===== src/rtl/timer_port_arbiter.sv =====
// Round-robin arbiter sharing the timer register port between two masters.
// m0 = CPU, m1 = DMA/debug; one register transfer per grant.
//
// Ports:
//   clk0, reset              clock (rising edge), async active-high reset
//   m{0,1}_req/_wr/_sel/_wdata  master request, direction, register, data
//   m{0,1}_ack/_rdata        one-cycle completion pulse, read data (held)
//   timer_cmd/_addr/_host_datain  registered command bundle to the timer
//   timer_host_dataout       timer read data, one cycle after a read cmd
//   arb_busy                 high whenever a transfer is in flight
module timer_port_arbiter #(
  parameter int data_size = 32,
  parameter int cmd_size  = 3,
  parameter int padd_size = 24,
  parameter logic [padd_size-1:0] TIMER_BASE = 24'h080020
) (
  input  logic                 clk0,
  input  logic                 reset,
  input  logic                 m0_req,
  input  logic                 m0_wr,
  input  logic [1:0]           m0_sel,
  input  logic [data_size-1:0] m0_wdata,
  output logic                 m0_ack,
  output logic [data_size-1:0] m0_rdata,
  input  logic                 m1_req,
  input  logic                 m1_wr,
  input  logic [1:0]           m1_sel,
  input  logic [data_size-1:0] m1_wdata,
  output logic                 m1_ack,
  output logic [data_size-1:0] m1_rdata,
  output logic [cmd_size-1:0]  timer_cmd,
  output logic [padd_size-1:0] timer_addr,
  output logic [data_size-1:0] timer_host_datain,
  input  logic [data_size-1:0] timer_host_dataout,
  output logic                 arb_busy
);

  localparam logic [1:0] S_IDLE  = 2'd0;
  localparam logic [1:0] S_ISSUE = 2'd1;
  localparam logic [1:0] S_CAPT  = 2'd2;
  localparam logic [1:0] S_ACK   = 2'd3;

  localparam logic [cmd_size-1:0] CMD_IDLE = '0;
  localparam logic [cmd_size-1:0] CMD_RD   = cmd_size'(1);
  localparam logic [cmd_size-1:0] CMD_WR   = cmd_size'(2);

  logic [1:0]           state_q, state_d;
  logic                 last_q, last_d;
  logic                 gnt_q, gnt_d;
  logic                 wr_q, wr_d;
  logic [cmd_size-1:0]  cmd_q, cmd_d;
  logic [padd_size-1:0] addr_q, addr_d;
  logic [data_size-1:0] din_q, din_d;
  logic                 ack0_q, ack0_d;
  logic                 ack1_q, ack1_d;
  logic [data_size-1:0] rd0_q, rd0_d;
  logic [data_size-1:0] rd1_q, rd1_d;

  // m1 wins when it is alone, or when both ask and m0 was served last.
  logic                 pick;
  logic                 pick_wr;
  logic [1:0]           pick_sel;
  logic [data_size-1:0] pick_wdata;

  assign pick       = m1_req & (~m0_req | ~last_q);
  assign pick_wr    = pick ? m1_wr    : m0_wr;
  assign pick_sel   = pick ? m1_sel   : m0_sel;
  assign pick_wdata = pick ? m1_wdata : m0_wdata;

  always_comb begin
    state_d = state_q;
    last_d  = last_q;
    gnt_d   = gnt_q;
    wr_d    = wr_q;
    cmd_d   = CMD_IDLE;
    addr_d  = '0;
    din_d   = '0;
    ack0_d  = 1'b0;
    ack1_d  = 1'b0;
    rd0_d   = rd0_q;
    rd1_d   = rd1_q;
    unique case (state_q)
      S_IDLE: begin
        if (m0_req | m1_req) begin
          state_d = S_ISSUE;
          gnt_d   = pick;
          last_d  = pick;
          wr_d    = pick_wr;
          cmd_d   = pick_wr ? CMD_WR : CMD_RD;
          addr_d  = TIMER_BASE + padd_size'(pick_sel);
          din_d   = pick_wr ? pick_wdata : '0;
        end
      end
      S_ISSUE: begin
        if (wr_q) begin
          state_d = S_ACK;
          ack0_d  = ~gnt_q;
          ack1_d  = gnt_q;
        end else begin
          state_d = S_CAPT;
        end
      end
      S_CAPT: begin
        state_d = S_ACK;
        ack0_d  = ~gnt_q;
        ack1_d  = gnt_q;
        if (gnt_q) rd1_d = timer_host_dataout;
        else       rd0_d = timer_host_dataout;
      end
      S_ACK: begin
        state_d = S_IDLE;
      end
      default: begin
        state_d = S_IDLE;
      end
    endcase
  end

  always_ff @(posedge clk0 or posedge reset) begin
    if (reset) begin
      state_q <= S_IDLE;
      last_q  <= 1'b1;
      gnt_q   <= 1'b0;
      wr_q    <= 1'b0;
      cmd_q   <= CMD_IDLE;
      addr_q  <= '0;
      din_q   <= '0;
      ack0_q  <= 1'b0;
      ack1_q  <= 1'b0;
      rd0_q   <= '0;
      rd1_q   <= '0;
    end else begin
      state_q <= state_d;
      last_q  <= last_d;
      gnt_q   <= gnt_d;
      wr_q    <= wr_d;
      cmd_q   <= cmd_d;
      addr_q  <= addr_d;
      din_q   <= din_d;
      ack0_q  <= ack0_d;
      ack1_q  <= ack1_d;
      rd0_q   <= rd0_d;
      rd1_q   <= rd1_d;
    end
  end

  assign timer_cmd         = cmd_q;
  assign timer_addr        = addr_q;
  assign timer_host_datain = din_q;
  assign m0_ack            = ack0_q;
  assign m1_ack            = ack1_q;
  assign m0_rdata          = rd0_q;
  assign m1_rdata          = rd1_q;
  assign arb_busy          = (state_q != S_IDLE);

endmodule


===== config.mk =====
export PLATFORM = asap7
export DESIGN_NAME = timer_port_arbiter
export DESIGN_NICKNAME = d
export VERILOG_FILES = /design/src/rtl/timer_port_arbiter.sv
export SDC_FILE = /design/constraint.sdc
export NUM_CORES = 1
export LEC_CHECK = 0
export BUFFER_PORTS_ARGS = -buffer_cell BUFx2_ASAP7_75t_R
export CORE_MARGIN = 2
export CORE_UTILIZATION = 45
export CORNER = TC
export DETAILED_ROUTE_END_ITERATION = 6
export PLACE_DENSITY = 0.84
export SLEW_MARGIN = 5
export SYNTH_ARGS = -nofsm -noshare
export SYNTH_HDL_FRONTEND = slang
export SYNTH_SLANG_ARGS = --single-unit

===== constraint.sdc =====
# times in ps, capacitances in fF
create_clock -name clk0 -period 795 [get_ports clk0]
set_clock_uncertainty 10 [all_clocks]
set_input_delay 39.75 -clock clk0 [delete_from_list [all_inputs] [get_ports clk0]]
set_output_delay 39.75 -clock clk0 [all_outputs]
set_load 5 [all_outputs]

===== asap7_excerpts/config.mk =====
# From asap7/config.mk (excerpt)
# The design's config.mk overrides what is set with ?=.
export DONT_USE_CELLS          = *x1p*_ASAP7* *xp*_ASAP7*
export DONT_USE_CELLS          += SDF* ICG*
export IO_PLACER_H             ?= M4
export IO_PLACER_V             ?= M5
export PLACE_DENSITY ?= 0.60
export MIN_ROUTING_LAYER       ?= M2
export MIN_CLK_ROUTING_LAYER   ?= M4
export MAX_ROUTING_LAYER       ?= M7

===== asap7_excerpts/tech.lef =====
# From asap7/lef/asap7_tech_1x_201209.lef (excerpt)
LAYER M1
  TYPE ROUTING ;
  DIRECTION VERTICAL ;
  PITCH 0.036 ;
  WIDTH 0.018 ;
END M1
LAYER M2
  TYPE ROUTING ;
  DIRECTION HORIZONTAL ;
  WIDTH 0.018 ;
  PITCH 0.045 0.036 ;
END M2
LAYER M3
  TYPE ROUTING ;
  DIRECTION VERTICAL ;
  PITCH 0.036 ;
  WIDTH 0.018 ;
END M3
LAYER M4
  TYPE ROUTING ;
  DIRECTION HORIZONTAL ;
  PITCH 0.048 ;
  WIDTH 0.024 ;
END M4
LAYER M5
  TYPE ROUTING ;
  DIRECTION VERTICAL ;
  PITCH 0.048 ;
  WIDTH 0.024 ;
END M5
LAYER M6
  TYPE ROUTING ;
  DIRECTION HORIZONTAL ;
  PITCH 0.064 ;
  WIDTH 0.032 ;
END M6
LAYER M7
  TYPE ROUTING ;
  DIRECTION VERTICAL ;
  PITCH 0.064 ;
  WIDTH 0.032 ;
  TYPE ROUTING ;
  DIRECTION VERTICAL ;
END M7
# From asap7/lef/asap7sc7p5t_28_R_1x_220121a.lef (excerpt)
SITE asap7sc7p5t
  CLASS CORE ;
  SIZE 0.054 BY 0.270 ;
END asap7sc7p5t

===== asap7_excerpts/setRC.tcl =====
# From asap7/setRC.tcl (excerpt)
# Resistance in kohm and capacitance in fF, per um of wire. Final timing uses extracted values instead.
set_layer_rc -layer M2 -resistance 4.62311E-02 -capacitance 1.84542E-01
set_layer_rc -layer M3 -resistance 3.63251E-02 -capacitance 1.53955E-01
set_layer_rc -layer M4 -resistance 2.03083E-02 -capacitance 1.89434E-01
set_layer_rc -layer M5 -resistance 1.93005E-02 -capacitance 1.71593E-01
set_layer_rc -layer M6 -resistance 1.18619E-02 -capacitance 1.76146E-01
set_layer_rc -layer M7 -resistance 1.25311E-02 -capacitance 1.47030E-01
set_wire_rc -signal -resistance 3.23151E-02 -capacitance 1.73323E-01
set_wire_rc -clock -resistance 5.13971E-02 -capacitance 1.44549E-01

===== asap7_excerpts/cells.lib =====
/* Parts of the Liberty data used for synthesis and timing (excerpt, values as in the source).
   Cells: for some kinds of gate, the type with the most instances after synthesis (run 1). It also
   covers part of the worst setup path after synthesis (run 1). Some of that path's arcs have their
   delay table, in full. Where several tables fit an arc's edges, the slowest sets its delay; tables
   that set no delay on this path are left out. Units and nominal conditions, the same in each file,
   are given once. Everything else is left out. */
/* asap7/lib/NLDM/asap7sc7p5t_INVBUF_RVT_TT_nldm_220122.lib.gz */
library (asap7sc7p5t_INVBUF_RVT_TT_nldm_211120) {
  delay_model : table_lookup;
  capacitive_load_unit (1,ff);
  leakage_power_unit : "1pW";
  time_unit : "1ps";
  voltage_unit : "1V";
  input_threshold_pct_fall : 50;
  input_threshold_pct_rise : 50;
  nom_temperature : 25;
  nom_voltage : 0.7;
  output_threshold_pct_fall : 50;
  output_threshold_pct_rise : 50;
  slew_lower_threshold_pct_fall : 10;
  slew_lower_threshold_pct_rise : 10;
  slew_upper_threshold_pct_fall : 90;
  slew_upper_threshold_pct_rise : 90;
  operating_conditions (PVT_0P7V_25C) {
    process : 1;
    temperature : 25;
    voltage : 0.7;
  }
  lu_table_template (delay_template_7x7_x1) {
    variable_1 : input_net_transition;
    variable_2 : total_output_net_capacitance;
  }
  cell (BUFx6f_ASAP7_75t_R) {
    area : 0.1458;
    pin (Y) {
      direction : output;
      function : "A";
      timing () {
        related_pin : "A";
        timing_sense : positive_unate;
        timing_type : combinational;
        cell_fall (delay_template_7x7_x1) {
          index_1 ("5, 10, 20, 40, 80, 160, 320");
          index_2 ("2.88, 5.76, 11.52, 23.04, 46.08, 92.16, 184.32");
          values ( \
            "15.8558, 18.1043, 21.8641, 28.5753, 41.4033, 66.7055, 117.228", \
            "17.6858, 19.9362, 23.7036, 30.4251, 43.2495, 68.5685, 119.083", \
            "21.2604, 23.4789, 27.2467, 33.9522, 46.7578, 72.028, 122.543", \
            "27.2737, 29.6023, 33.501, 40.2615, 53.0502, 78.4474, 128.971", \
            "35.5785, 38.1133, 42.1747, 49.1103, 61.9839, 87.2891, 137.748", \
            "46.8189, 49.6562, 54.0969, 61.3466, 74.2953, 99.6163, 150.213", \
            "62.2754, 65.5446, 70.569, 78.3292, 91.6669, 116.761, 167" \
          );
        }
      }
    }
    pin (A) {
      direction : input;
      capacitance : 1.20287;
    }
  }
  cell (INVx1_ASAP7_75t_R) {
    area : 0.04374;
    leakage_power () {
      value : 51.1588;
    }
    pin (Y) {
      direction : output;
      function : "!A";
    }
    pin (A) {
      direction : input;
      capacitance : 0.619928;
    }
  }
}
/* asap7/lib/NLDM/asap7sc7p5t_OA_RVT_TT_nldm_211120.lib.gz */
library (asap7sc7p5t_OA_RVT_TT_nldm_211120) {
  lu_table_template (delay_template_7x7_x1) {
    variable_1 : input_net_transition;
    variable_2 : total_output_net_capacitance;
  }
  cell (OA211x2_ASAP7_75t_R) {
    area : 0.11664;
    pin (Y) {
      direction : output;
      function : "(A1 * B * C) + (A2 * B * C)";
      timing () {
        related_pin : "C";
        timing_sense : positive_unate;
        timing_type : combinational;
        when : "(A1 * A2 * B)";
        cell_fall (delay_template_7x7_x1) {
          index_1 ("5, 10, 20, 40, 80, 160, 320");
          index_2 ("1.44, 2.88, 5.76, 11.52, 23.04, 46.08, 92.16");
          values ( \
            "37.0058, 41.0607, 47.5157, 58.1901, 77.7215, 115.512, 190.652", \
            "38.6479, 42.7264, 49.1665, 59.8445, 79.4002, 117.215, 192.336", \
            "42.104, 46.1781, 52.5883, 63.3702, 82.926, 120.724, 195.861", \
            "49.774, 53.8421, 60.2916, 71.0875, 90.6308, 128.458, 203.58", \
            "64.0913, 68.2256, 74.6866, 85.4773, 104.973, 142.811, 217.838", \
            "86.499, 91.0953, 98.195, 109.334, 129.061, 166.855, 241.953", \
            "118.42, 123.889, 131.769, 143.737, 163.894, 201.632, 276.585" \
          );
        }
      }
    }
    pin (A1) {
      direction : input;
      capacitance : 0.488092;
    }
    pin (A2) {
      direction : input;
      capacitance : 0.516908;
    }
    pin (B) {
      direction : input;
      capacitance : 0.393812;
    }
    pin (C) {
      direction : input;
      capacitance : 0.404454;
    }
  }
  cell (OA21x2_ASAP7_75t_R) {
    area : 0.10206;
    leakage_power () {
      value : 177.822;
    }
    pin (Y) {
      direction : output;
      function : "(A1 * B) + (A2 * B)";
    }
    pin (A1) {
      direction : input;
      capacitance : 0.554684;
    }
    pin (A2) {
      direction : input;
      capacitance : 0.584891;
    }
    pin (B) {
      direction : input;
      capacitance : 0.572654;
    }
  }
}
/* asap7/lib/NLDM/asap7sc7p5t_SEQ_RVT_TT_nldm_220123.lib */
library (asap7sc7p5t_SEQ_RVT_TT_nldm_220123) {
  cell (DFFASRHQNx1_ASAP7_75t_R) {
    area : 0.37908;
    leakage_power () {
      value : 288.555;
    }
    pin (QN) {
      direction : output;
      function : "IQN";
    }
    pin (CLK) {
      direction : input;
      capacitance : 0.462899;
    }
    pin (D) {
      direction : input;
      capacitance : 0.561679;
    }
    pin (RESETN) {
      direction : input;
      capacitance : 0.73979;
    }
    pin (SETN) {
      direction : input;
      capacitance : 1.07945;
    }
    ff (IQN,IQNN) {
      clear : "!SETN";
      clocked_on : "CLK";
      next_state : "!D";
      preset : "!RESETN";
    }
  }
}

Word-level counts from Yosys, hierarchy flattened:

Index checks and enable logic that the tools add are counted.

* input port bits: 106
* register bits: 130
* logic and storage cells: 45
* output and inout bits: 126

* bitwise logic cells: 6
* add/subtract/negate cells: 1
* multiplexer cells: 18
* equality and inequality tests: 4
* reduce and logical (&&, ||, !) cells: 5

Operator list (count)
* $mux 32: 4
* $mux 21: 2
* $add 20x2->21 const A: 1
* $mux 2: 5
* $pmux 2 s4: 1
* $reduce_and 2->1: 3
* $eq 2x2->1 const B: 2
* $mux 1: 4
* $pmux 1 s2: 2
* $not 1->1: 3
* $eq 2x1->1 const B: 1
* $logic_not 2->1: 1
* $ne 2x2->1 const B: 1
* $or 1x1->1: 2
* $reduce_bool 2->1: 1
* $and 1x1->1: 1

Depth between registers and ports, before layout:

Gate-level depths: netlist (run 1).

* depth in word-level cells: 7
* gate-level depth with buffers: 7
* gate-level depth less buffers: 4

Worst setup path before layout (run 1):

No wires, ideal clock.

* path type: reg2reg
* from: reg state_q[1]
* to: reg din_q[23] (netlist: timer_host_datain[23])
* arrival time: 220.9 ps
* data required time: 776.3 ps
* path buffers: 2
* path slack: 555.4 ps
* cell stages (with the launch flop): 6
* setup time: 8.7 ps
* clock period less this slack: 239.6 ps
* cell sequence: DFFASRHQNx1 OA211x2 BUFx6f AND2x4 BUFx6f AO32x1

* word-level cells in the longest chain between the ends: 2

RTL lines
* start, declared: RTL line 47 `logic [1:0] state_q, state_d;`
* start signal, assigned: RTL line 133 `state_q <= state_d;`
* $logic_not 2->1: RTL line 82 `unique case (state_q)`
* $mux 32: RTL line 82
* via din_d[23]: RTL line 53 `logic [data_size-1:0] din_q, din_d;`
* end signal, assigned: RTL line 139 `din_q <= din_d;`
* end, declared: RTL line 53

The timed path passes the listed nets, and every way through them passes these cells.
A chain may end at the register's enable or synchronous reset.

Final worst setup path (run 1):

* from: reg state_q[0]
* to: reg rd1_q[5] (netlist: m1_rdata[5])

* word-level cells in the longest chain between the ends: 2

RTL lines
* $eq 2x2->1: RTL line 82
* $reduce_and 2->1 (no line)
* end signal, assigned: RTL line 143 `rd1_q <= rd1_d;`
* end, declared: RTL line 57 `logic [data_size-1:0] rd1_q, rd1_d;`

No other way between the ends.

The excerpt's cells in the synthesized netlist (run 1):

Cells by type
* INVx1: count 110, area of all instances 4.811 µm²
* DFFASRHQNx1: count 108, area of all instances 40.941 µm²
* OA21x2: count 67, area of all instances 6.838 µm²
* BUFx6f: count 5, area of all instances 0.729 µm²
* OA211x2: count 2, area of all instances 0.233 µm²
* types not in the excerpt (16): count 165, area of all instances 15.119 µm²
* total: count 457, area of all instances 68.672 µm²

Worst setup path after synthesis (run 1), arc by arc:

No wires, ideal clock.

* path type: reg2reg
* launch clock arrival: 0.0 ps

Arcs
* DFFASRHQNx1: timing arc CLK -> QN, edge in and out rise -> fall, input slew 0.0 ps, load capacitance 4.53 fF, cell delay 73.2 ps
* OA211x2: timing arc C -> Y, edge in and out fall -> fall, input slew 48.7 ps, load capacitance 1.20 fF, cell delay 52.2 ps
* BUFx6f: timing arc A -> Y, edge in and out fall -> fall, input slew 15.1 ps, load capacitance 4.35 fF, cell delay 20.6 ps
* AND2x4: timing arc A -> Y, edge in and out fall -> fall, input slew 9.7 ps, load capacitance 5.45 fF, cell delay 23.7 ps
* BUFx6f: timing arc A -> Y, edge in and out fall -> fall, input slew 14.0 ps, load capacitance 4.83 fF, cell delay 20.6 ps
* AO32x1: timing arc A3 -> Y, edge in and out fall -> fall, input slew 10.2 ps, load capacitance 0.56 fF, cell delay 30.5 ps

* arrival time: 220.9 ps
* data required time: 776.3 ps
* path slack: 555.4 ps

==> results.md, run 1 <==
* Post-Syn Area per Cell at 0.150 sq um
* Final Hold Violating Endpoints at 0
* Clock buffer depth at 2
* Drt initial violations at 251
* Dpl cell area at 88.5 sq um
* Post-CTS setup buffers at 0
* RSZ-0062 raised after global routing: no
* Total leakage power at 72.6 nW
* CTS sink cnt at 108
* Per-cell routed wire length at 2.03 microns
* Synthesis-stage register bit count at 108
* Post-CTS Resized at 0
* Vias at 6240
* Post-synth top area share at 59.6%
* Buffers on Ports at 210
* Pwr/cell area at 7320 mW/mm^2
* Vias in the first global route at 5701
* Inserted Clock Buffers at 9
* DIE AREA at 267 sq um
* Max transition margin at 25.7%
* Setup crit end: m1_rdata[5]
* Antenna diodes at 0
* Die height at 16.4 microns
* CP max FO at 64
* Number of setup violations in the final report at 0
* Final worst-path cycle share at 42.6%
* Mapped Area at 68.7 sq um
* Global-route wire length before repair at 3100 microns
* Cell chosen for the clock root: BUFx4
* Top cell type by total area after synthesis: DFFASRHQNx1
* Slew Limit Fails at 0
* Vias per inst at 5.90
* CP Data Required Time at 835 ps
* Layout Nets at 1068
* Starting Density at 46.1%
* Ys Warns at 1
* DRC violations left at 0
* Worst Setup SP: state_q[0]
* Ports at 232
* Status: completed
* M4 WL post-DR at 456 microns
* Post-layout min period at 339 ps
* Critical path class: flip-flop to flip-flop
* Worst hold-check path type: input pin to asynchronous set/reset pin
* Clock latency at the later pin of the worst-skew pair at 68 ps
* GPL Wtd Cong at 0.597
* CTS tree: built
* Largest net degree at the start of global routing at 65
* Fraction of layout instances using a drive strength above 1 at 52.5%
* Critical Path AT at 379 ps
* Worst-margin pin slew at 238 ps
* Reg2reg start: state_q[0]
* Startpoint types: flip-flop
* Minimum hold slack at 1.68 ps
* Worst reg2reg setup slack at 456 ps
* Core area at 149 sq um
* Setup TNS at 0 ps
* Num rows at 45
* Area delta synth->final at 53.0%
* GRT Overall Usage at 9.18%
* Worst Setup End Kind: flip-flop
* Drt pass-1 iters at 4
* WL M2 at 640 microns
* WL M3 at 927 microns
* Overall power at 0.000769 W
* Routed wire length at 2150 microns
* Post-synthesis sequential area ratio at 59.6%
* Clock Pin Slew Worst Setup and Hold Paths at 32 ps
* Cell count after synthesis at 457
* Die Wd at 16.4 microns
* R2r endpoint: m1_rdata[5]
* H-tree levels at 3
* Max_cap viols at 0
* Cell depth of the worst flop-to-flop path at 5
* Max rail drop VDD at 1.97 mV
* Post-route ant nets at 0
* Dpl hpwl at 1390 microns
* Final Instance Area at 105 sq um
* Post-synthesis cell type count at 21
* Max Fclk at 2950 MHz
* Synth top area cells: DFFASRHQNx1 (60%), OA21x2 (10%), NAND2x1 (8.5%)
* Total gr overflow at 0
==> synth_stat cells <==
| cell type | number |
|---|---|
| TIEHIx1 | 1 |
| AOI21x1 | 3 |
| TIELOx1 | 1 |
| INVx1 | 110 |
| AO21x1 | 4 |
| XOR2x2 | 1 |
| AOI211x1 | 1 |
| BUFx2 | 34 |
| DFFASRHQNx1 | 108 |
| NAND2x1 | 67 |
| AND5x1 | 1 |
| OA21x2 | 67 |
| BUFx6f | 5 |
| INVx2 | 1 |
| BUFx3 | 8 |
| OAI21x1 | 1 |
| OA211x2 | 2 |
| AND2x4 | 1 |
| AND2x2 | 5 |
| OR3x1 | 4 |
| AO32x1 | 32 |
==> logic make-up (layout without fill, tap and decap cells) <==
family / count (synthesis) / after routing / synth area share [%]
DFF: 108 / 108 / 59.6
and+or+nand+nor: 78 / 78 / 10.1
other: 2 / 129 / 0.127
AOI/OAI and AO/OA: 110 / 110 / 17.2
buffers and inverters: 158 / 541 / 12.8
xor gates and xnor gates: 1 / 1 / 0.234
==> state kept, by name (all words and copies together) (netlist names), 2 cells and up <==
name               count
m1_rdata              32
timer_host_datain     32
timer_cmd              2
timer_addr             3
state_q                2
m0_rdata              32
==> per-layer routing <==
metal,up-vias,global-route usage [%],share of wire [%]
M6,0,0,0
M5,0,3.32,5.8
M7,-,0,0
M2,3193,17.9,30
M4,122,7.76,21
M1,2279,-,-
M3,646,16.7,43
==> worst min path at each step <==
stage,from,endpoint,slack [ps],cells after the start
after floorplan,m0_wdata[10],timer_host_datain[10],36,1
after global placement,gnt_q,m1_ack,49,1
after detailed placement,gnt_q,m1_ack,48,1
after CTS,m1_wdata[5],timer_host_datain[5],-6,3
after global routing,reset,m0_ack,1,3
final,reset,m0_ack,2,3
==> power breakdown <==
part / total, W / internal, W / switching [W] / leakage [nW]
registers: 0.000278 / 0.000233 / 0.0000445 / 18.5
logic: 0.000407 / 0.000175 / 0.000232 / 52.1
clock network: 0.0000850 / 0.0000263 / 0.0000588 / 1.98
==> layout by cell type (no fill, tap or decap), drive strengths merged, types with 4 or more instances in the layout <==
cell / netlist / final
BUF: 47 / 423
INV: 111 / 117
DFFASRHQN: 108 / 108
TIEHI: 1 / 108
NAND2: 67 / 67
OA21: 67 / 67
AO32: 32 / 32
TIELO: 1 / 21
AND2: 6 / 6
OR3: 4 / 4
AO21: 4 / 4
==> cell type report <==
type | instances | area (sq um)
timing repair buffer | 414 | 30.2
clock inverter | 7 | 0.933
fill | 665 | 43.9
clock buffer | 9 | 0.919
sequential | 108 | 40.9
tap | 90 | 2.62
multi-input combinational | 189 | 18.9
tie | 129 | 5.64
inverter | 111 | 4.90
==> per-stage QoR <==
stage               cells  setup WS, ps  utilization [%]
global route         1057           449             70.5
finish               1057           456             70.5
CTS                  1028           469             69.1
detailed placement    840           476             59.5
global placement      840           485             59.5
floorplan             584           334                -
==> critical path: stages (launching register included) <==
cell         delay (ps)
DFFASRHQNx1          90
INVx1                21
OR3x1                30
BUFx3                57
NAND2x1              39
OA21x2               28
==> repair_timing <==
item                                   4_1_cts  5_1_grt
hold buffers                               172       29
endpoints found under the hold margin      153       29
setup endpoints to repair                    0        0
No activity file was read; power rests on OpenSTA's default activity.
==> run 2: changes to the inputs <==
--- a/config.mk
+++ b/config.mk
@@ -5,12 +5,13 @@
 export SDC_FILE = /design/constraint.sdc
 export NUM_CORES = 1
 export LEC_CHECK = 0
+export ABC_AREA = 1
 export BUFFER_PORTS_ARGS = -buffer_cell BUFx2_ASAP7_75t_R
 export CORE_MARGIN = 2
 export CORE_UTILIZATION = 45
 export CORNER = TC
 export DETAILED_ROUTE_END_ITERATION = 6
-export PLACE_DENSITY = 0.84
+export PLACE_DENSITY = 0.83
 export SLEW_MARGIN = 5
 export SYNTH_ARGS = -nofsm -noshare
 export SYNTH_HDL_FRONTEND = slang
==> constraint.sdc (replaced) <==
# times in ps, capacitances in fF
create_clock -name clk0 -period 340 [get_ports clk0]
set_clock_uncertainty 10 [all_clocks]
set_input_delay 17 -clock clk0 [delete_from_list [all_inputs] [get_ports clk0]]
set_output_delay 17 -clock clk0 [all_outputs]
set_load 5 [all_outputs]
==> run 2 against run 1 <==
Effect of this change: area after synthesis up 12%; clock-buffer cell count up 3; hold slack better by 4.6 ps; non-clock buffer count up 90; setup slack worse by 410 ps; register-to-register slack worse by 410 ps; combinational power up 140%; synthesized cell count up 21%; cell count up 18%; critical path depth up 1; critical endpoint is now m1_rdata[8].
==> results.md, run 2 <==
* Status: completed
* Post-Syn Area per Cell at 0.138 sq um (-8.0%)
* Die Wd at 17.1 microns (+4.3%)
* Dpl cell area at 98.6 sq um (+11%)
* Max_cap viols at 0 (unchanged)
* Simple-gate share of the synthesized area at 24.1% (+14 points)
* Setup crit end: m1_rdata[8]
* CP Data Required Time at 378 ps (-458 ps)
* Max rail drop VDD at 5.14 mV (+160%)
* M2 Use GR at 15.2% (-2.7 points)
* Ys async rst share at 100% (unchanged)
* Reg2reg start: state_q[1]
* Drt initial violations at 141 (-44%)
* Vias at 6986 (+12%)
* Post-synthesis sequential area ratio at 53.4% (-6.3 points)
* Drt pass-1 iters at 4 (unchanged)
* Worst-margin pin slew at 130 ps (-108 ps)
* Busiest layer in global routing: M3
* Most frequent cells in the layout: BUFx2 (490), NAND2x1 (132), INVx1 (112)
* WL M2 at 678 microns (+5.9%)
* Ports at 232 (unchanged)
* Grt M3 use at 18.0% (+1.3 points)
* Cell count after synthesis at 555 (+21%)
* Max Fclk at 3410 MHz (+16%)
* Num rows at 47 (+4.4%)
* Vias per inst at 5.59 (-5.3%)
* GPL Wtd Cong at 0.566 (-5.3%)
* XOR/XNOR share of the synthesized area at 0.209% (-0.024 points)
* Die height at 17.1 microns (+4.3%)
* Max transition margin at 59.5% (+34 points)
* Synth top area cells: DFFASRHQNx1 (53%), NAND2x1 (15%), OAI21x1 (10%)
* Total gr overflow at 0 (unchanged)
* Final Instance Area at 120 sq um (+15%)
* Vias in the first global route at 6363 (+12%)
* Layout Nets at 1258 (+18%)
* Antenna diodes at 0 (unchanged)
* Area delta synth->final at 56.9%
* Final worst-path cycle share at 86.2% (+44 points)
* DIE AREA at 291 sq um (+8.8%)
* Ys Warns at 1 (unchanged)
* Seq pwr share at 35.3% (-0.8 points)
* Synth Flop Type: DFFASRHQNx1
* Clk pwr share at 10.7% (-0.4 points)
* WL M3 at 1170 microns (+26%)
* R2r endpoint: m1_rdata[8]
* Post-route ant nets at 0 (unchanged)
* Top cell type by total area after synthesis: DFFASRHQNx1
* Fraction of layout instances using a drive strength above 1 at 48.8% (-3.7 points)
* Number of setup violations in the final report at 0 (unchanged)
* Cell depth of the worst flop-to-flop path at 6 (+1)
* Synthesis-stage register bit count at 108 (unchanged)
* Post-synthesis cell type count at 19 (-9.5%)
* Core area at 164 sq um (+10%)
* Critical path class: flip-flop to flip-flop
* DRC violations left at 0 (unchanged)
* M4 WL post-DR at 362 microns (-21%)
* Switching portion of total power at 46.4% (+2.8 points)
* Pwr/cell area at 14800 mW/mm^2 (+100%)
* Post-synth top area share at 53.4% (-6.3 points)
* Clock latency at the later pin of the worst-skew pair at 66 ps (-2 ps)
* Count leader, synth: NAND2x1
* Routed wire length at 2350 microns (+9.2%)
* CTS sink cnt at 108 (unchanged)
* Per-cell routed wire length at 1.88 microns (-7.7%)
* Mapped Area at 76.7 sq um (+12%)
* M4 GRT Util at 6.63% (-1.1 points)
* H-tree levels at 3 (unchanged)
* GRT Overall Usage at 8.75% (-0.43 points)
* Top cells by count, synth: NAND2x1 (132), INVx1 (113), DFFASRHQNx1 (108)
* CP max FO at 14 (-78%)
* Worst reg2reg setup slack at 47 ps (-409 ps)
* Net Sw Power at 0.000829 W (+150%)
* Worst Setup End Kind: flip-flop
* Main combinational cell family by area after synthesis: simple AND/OR/NAND/NOR gates
* Buffers on Ports at 210 (unchanged)
* Power Internal at 0.000958 W (+120%)
* Final Hold Violating Endpoints at 0 (unchanged)
* Setup TNS at 0 ps (unchanged)
* Clock buffer depth at 2 (unchanged)
* Post-CTS setup buffers at 0 (unchanged)
* Compound-Gate Fraction of Synth Area at 11.1% (-6.1 points)
* Inserted Clock Buffers at 9 (unchanged)
* Adder-cell share of the synthesized area at 0% (unchanged)
* Critical Path AT at 331 ps (-48 ps)
* Total leakage power at 87.4 nW (+20%)
* CTS tree: built
* Startpoint types: flip-flop
* RSZ-0062 raised after global routing: no
* Cell chosen for the clock root: BUFx4
* Post-layout min period at 293 ps (-45.5 ps)
* Worst hold-check path type: input pin to flip-flop
* Starting Density at 46.6% (+0.54 points)
* Dpl hpwl at 1490 microns (+7.5%)
* Most common cell after layout, fill and taps aside: BUFx2
* Slew Limit Fails at 0 (unchanged)
* Largest net degree at the start of global routing at 57 (-12%)
* Worst Setup SP: state_q[1]
* Clock Pin Slew Worst Setup and Hold Paths at 29 ps (-3 ps)
* Global-route wire length before repair at 3210 microns (+3.4%)
* Combinational fraction of design power at 54.0% (+1.1 points)
-- run 2: cell count changes after synthesis, sizes merged, moves of 4 or more --
cell	previous run	this run
OA21	67	2
OAI21	1	66
NOR2	0	35
AO32	32	0
NAND2	67	132
AND2	6	38
AND3	0	4
-- run 2: final cells by class --
type,count,area (sq um)
tie cells,129,5.64
clock buffers,12,1.24
repair buffers,504,37.3
fillers,700,44.1
multi-input cells,286,27.2
flip-flops and latches,108,40.9
clock inverters,3,0.277
well taps,94,2.74
inverters,114,5.03
-- run 2: worst max-delay path, stage by stage, from the launching register on --
cell and delay (ps):
DFFASRHQNx1 77, INVx1 20, AND3x1 75, BUFx6f 45, NAND2x1 14, BUFx2 23, OAI21x1 7
-- run 2: power groups by stage --
| stage | combinational (W) | sequential [W] | clock, W |
|---|---|---|---|
| final | 0.000965 | 0.000631 | 0.000191 |
| after global routing | 0.00101 | 0.000638 | 0.000203 |
| after CTS | 0.000929 | 0.000627 | 0.000193 |
| after detailed placement | 0.000866 | 0.000639 | 0 |
| after global placement | 0.000856 | 0.000636 | 0 |
| after floorplan | 0.000642 | 0.000624 | 0 |
-- run 2: repair_timing --
| item | in CTS | in global routing |
|---|---|---|
| resized for setup | 0 | 0 |
| hold buffers | 196 | 82 |
| hold endpoints to repair | 129 | 22 |
-- run 2: how the worst min path moves through the flow --
stage | to | start | depth (start not counted) | slack, ps
floorplan | m0_rdata[0] | timer_host_dataout[0] | 2 | 14
global placement | timer_host_datain[11] | reset | 2 | 31
detailed placement | timer_host_datain[11] | reset | 2 | 34
CTS | timer_host_datain[24] | m1_wdata[24] | 4 | -26
global route | state_q[0] | m0_req | 4 | 2
finish | state_q[0] | m0_req | 4 | 6
-- run 2: metal layers --
metal / share of wire [%] / up-vias
M7: 0 / -
M6: 0 / 0
M5: 5.7 / 0
M4: 15 / 130
M3: 50 / 546
M2: 29 / 3660
M1: - / 2650
-- run 2: cell families (layout without fill, tap and decap cells) --
kind of cell | count (synthesis) | count (layout)
AO/OA/AOI/OAI | 74 | 74
XOR/XNOR | 1 | 1
buffers and inverters | 159 | 633
flip-flops | 108 | 108
other | 2 | 129
AND/OR/NAND/NOR | 211 | 211
-- run 2: stage by stage --
| stage | hold WS, ps | cells | util [%] | power [W] | setup WS [ps] |
|---|---|---|---|---|---|
| 3_5_place_dp | 33.5 | 957 | 60.0 | 0.00150 | 61.6 |
| 2_1_floorplan | 14.2 | 682 | - | 0.00127 | 71.3 |
| 3_3_place_gp | 31.4 | 957 | 60.0 | 0.00149 | 65.1 |
| 6_report | 6.25 | 1250 | 73.2 | 0.00179 | 46.9 |
| 5_1_grt | 2.33 | 1250 | 73.2 | 0.00185 | 34.6 |
| 4_1_cts | -25.8 | 1168 | 69.6 | 0.00175 | 48.0 |
==> run 3: changes to the inputs <==
--- a/config.mk
+++ b/config.mk
@@ -10,6 +10,7 @@
 export CORE_MARGIN = 2
 export CORE_UTILIZATION = 45
 export CORNER = TC
+export CTS_BUF_LIST = BUFx8_ASAP7_75t_R
 export DETAILED_ROUTE_END_ITERATION = 6
 export PLACE_DENSITY = 0.83
 export SLEW_MARGIN = 5
==> run 3 against run 2 <==
Effect of this change: global-route usage is 0.47 points lower; first-iteration DRC count fell by 47%; sequential share of layout area is 2.9 points higher; via count shrank 13%; combinational power is 6.4% lower; power shrank 1.3%; die area unchanged; core utilization shrank 5.8 points; critical path type unchanged; cell area shrank 8.0%; highest routed layer unchanged.
==> results.md, run 3 (synthesis results as in run 2) <==
* Max transition margin at 62.4% (+2.9 points)
* Worst reg2reg setup slack at 69 ps (+22 ps)
* Clock buffer depth at 2 (unchanged)
* Largest net degree at the start of global routing at 57 (unchanged)
* Worst Setup SP: state_q[1]
* Drt pass-1 iters at 4 (unchanged)
* Post-CTS Resized at 0 (unchanged)
* Status: completed
* Antenna diodes at 0 (unchanged)
* Register area at 40.9 sq um (unchanged)
* Clock Pin Slew Worst Setup and Hold Paths at 19 ps (-10 ps)
* CTS sink cnt at 108 (unchanged)
* Worst Setup End Kind: flip-flop
* Overall power at 0.00176 W (-1.3%)
* Max rail drop VDD at 5.69 mV (+11%)
* Post-CTS setup buffers at 0 (unchanged)
* CP max FO at 14 (unchanged)
* Critical path class: flip-flop to flip-flop
* Post-route ant nets at 0 (unchanged)
* Drt initial violations at 75 (-47%)
* GPL Wtd Cong at 0.566 (unchanged)
* Per-cell routed wire length at 1.78 microns (-5.1%)
* Core area at 164 sq um (unchanged)
* DIE AREA at 291 sq um (unchanged)
* Total leakage power at 75.2 nW (-14%)
* WL M2 at 599 microns (-12%)
* Clock latency at the later pin of the worst-skew pair at 55 ps (-11 ps)
* RSZ-0062 raised after global routing: no
* GRT Overall Usage at 8.28% (-0.47 points)
* Post-layout min period at 271 ps (-22.1 ps)
* Minimum hold slack at 1.43 ps (-4.81 ps)
* H-tree levels at 3 (unchanged)
* Fraction of layout instances using a drive strength above 1 at 41.5% (-7.3 points)
* Post-placement worst setup slack at 61.6 ps (unchanged)
* Worst hold-check path type: input pin to asynchronous set/reset pin
* Cell chosen for the clock root: BUFx8
* Routed wire length at 1980 microns (-16%)
* Most common cell after layout, fill and taps aside: BUFx2
* Vias per inst at 5.45 (-2.5%)
* DRC violations left at 0 (unchanged)
* Final worst slack at 69.0 ps (+22.1 ps)
* Inserted Clock Buffers at 9 (unchanged)
* Final worst-path cycle share at 79.7% (-6.5 points)
* Cell depth of the worst flop-to-flop path at 5 (-1)
* Most frequent cells in the layout: BUFx2 (348), NAND2x1 (132), INVx1 (114)
* Die Wd at 17.1 microns (unchanged)
* Slew Limit Fails at 0 (unchanged)
* R2r endpoint: m1_rdata[30]
* WL M3 at 913 microns (-22%)
* # fillers at 808 (+15%)
* Area delta synth->final at 44.4%
* Number of setup violations in the final report at 0 (unchanged)
* Die height at 17.1 microns (unchanged)
* Setup crit end: m1_rdata[30]
* Final Hold Violating Endpoints at 0 (unchanged)
* Starting Density at 46.6% (unchanged)
* Startpoint types: flip-flop
* Multi-input gate area at 27.2 sq um (unchanged)
* Max Fclk at 3690 MHz (+8.2%)
* Critical Path AT at 297 ps (-33 ps)
* Dpl hpwl at 1490 microns (unchanged)
* M4 WL post-DR at 329 microns (-9.1%)
* Fin util at 67.4% (-5.8 points)
* Max_cap viols at 0 (unchanged)
* Pwr/cell area at 15900 mW/mm^2 (+7.3%)
* Buffers on Ports at 210 (unchanged)
* Total gr overflow at 0 (unchanged)
* Layout Nets at 1118 (-11%)
* Setup TNS at 0 ps (unchanged)
* Reg2reg start: state_q[1]
* CP Data Required Time at 366 ps (-11 ps)
* Vias in the first global route at 6019 (-5.4%)
* Num rows at 47 (unchanged)
* Ports at 232 (unchanged)
* Vias at 6046 (-13%)
* Global-route wire length before repair at 3060 microns (-4.5%)
* Worst-margin pin slew at 120 ps (-9.40 ps)
* CTS tree: built
-- run 3: cell count changes in the layout (fill, tap and decap cells not counted) --
cell,delta
BUFx2,-142
BUFx8,+9
BUFx4,-9
INVx1,+2
-- run 3: how the worst min path moves through the flow --
stage / startpoint / end / slack [ps] / cells after the start
after floorplan: timer_host_dataout[0] / m0_rdata[0] / 14 / 2
after global placement: reset / timer_host_datain[11] / 31 / 2
after detailed placement: reset / timer_host_datain[11] / 34 / 2
after CTS: m0_req / state_q[0] / 1 / 3
after global routing: m0_req / state_q[0] / 1 / 3
final: reset / timer_host_datain[11] / 1 / 4
-- run 3: area by class of cell --
cell class	instances	area share, %
flip-flops and latches	108	37.0
multi-input cells	286	24.5
repair buffers	364	24.5
tie cells	129	5.09
inverters	114	4.54
well taps	94	2.47
clock buffers	10	1.58
clock inverters	5	0.329
-- run 3: what timing repair did --
action                                  in CTS  in global routing
endpoints found under the setup margin       0                  0
hold buffers                               138                  0
hold endpoints to repair                   128                  0
-- run 3: worst max-delay path, stage by stage, from the launching register on --
cell and delay (ps):
DFFASRHQNx1 74, INVx1 20, AND3x1 75, BUFx6f 45, NAND2x1 15, OAI21x1 10
-- run 3: metal layers --
metal	GRT usage [%]	up-vias	part of all wire, %
M7	0	-	0
M6	0	0	0
M5	3.24	0	6.9
M4	6.01	124	17
M3	16.5	441	46
M2	15.1	3111	30
M1	-	2370	-
-- run 3: per-stage QoR --
| stage | cells | instance area (sq um) |
|---|---|---|
| 4_1_cts | 1110 | 111 |
| 6_report | 1110 | 111 |
| 2_1_floorplan | 682 | 82.3 |
| 5_1_grt | 1110 | 111 |
| 3_5_place_dp | 957 | 98.6 |
| 3_3_place_gp | 957 | 98.6 |
-- run 3: power breakdown --
group	total (W)	leakage [nW]	internal (W)	switching, W
clock	0.000231	2.77	0.000106	0.000125
combinational	0.000903	54.9	0.000328	0.000575
sequential	0.000630	17.5	0.000526	0.000104
total	0.00176	75.2	0.000960	0.000804
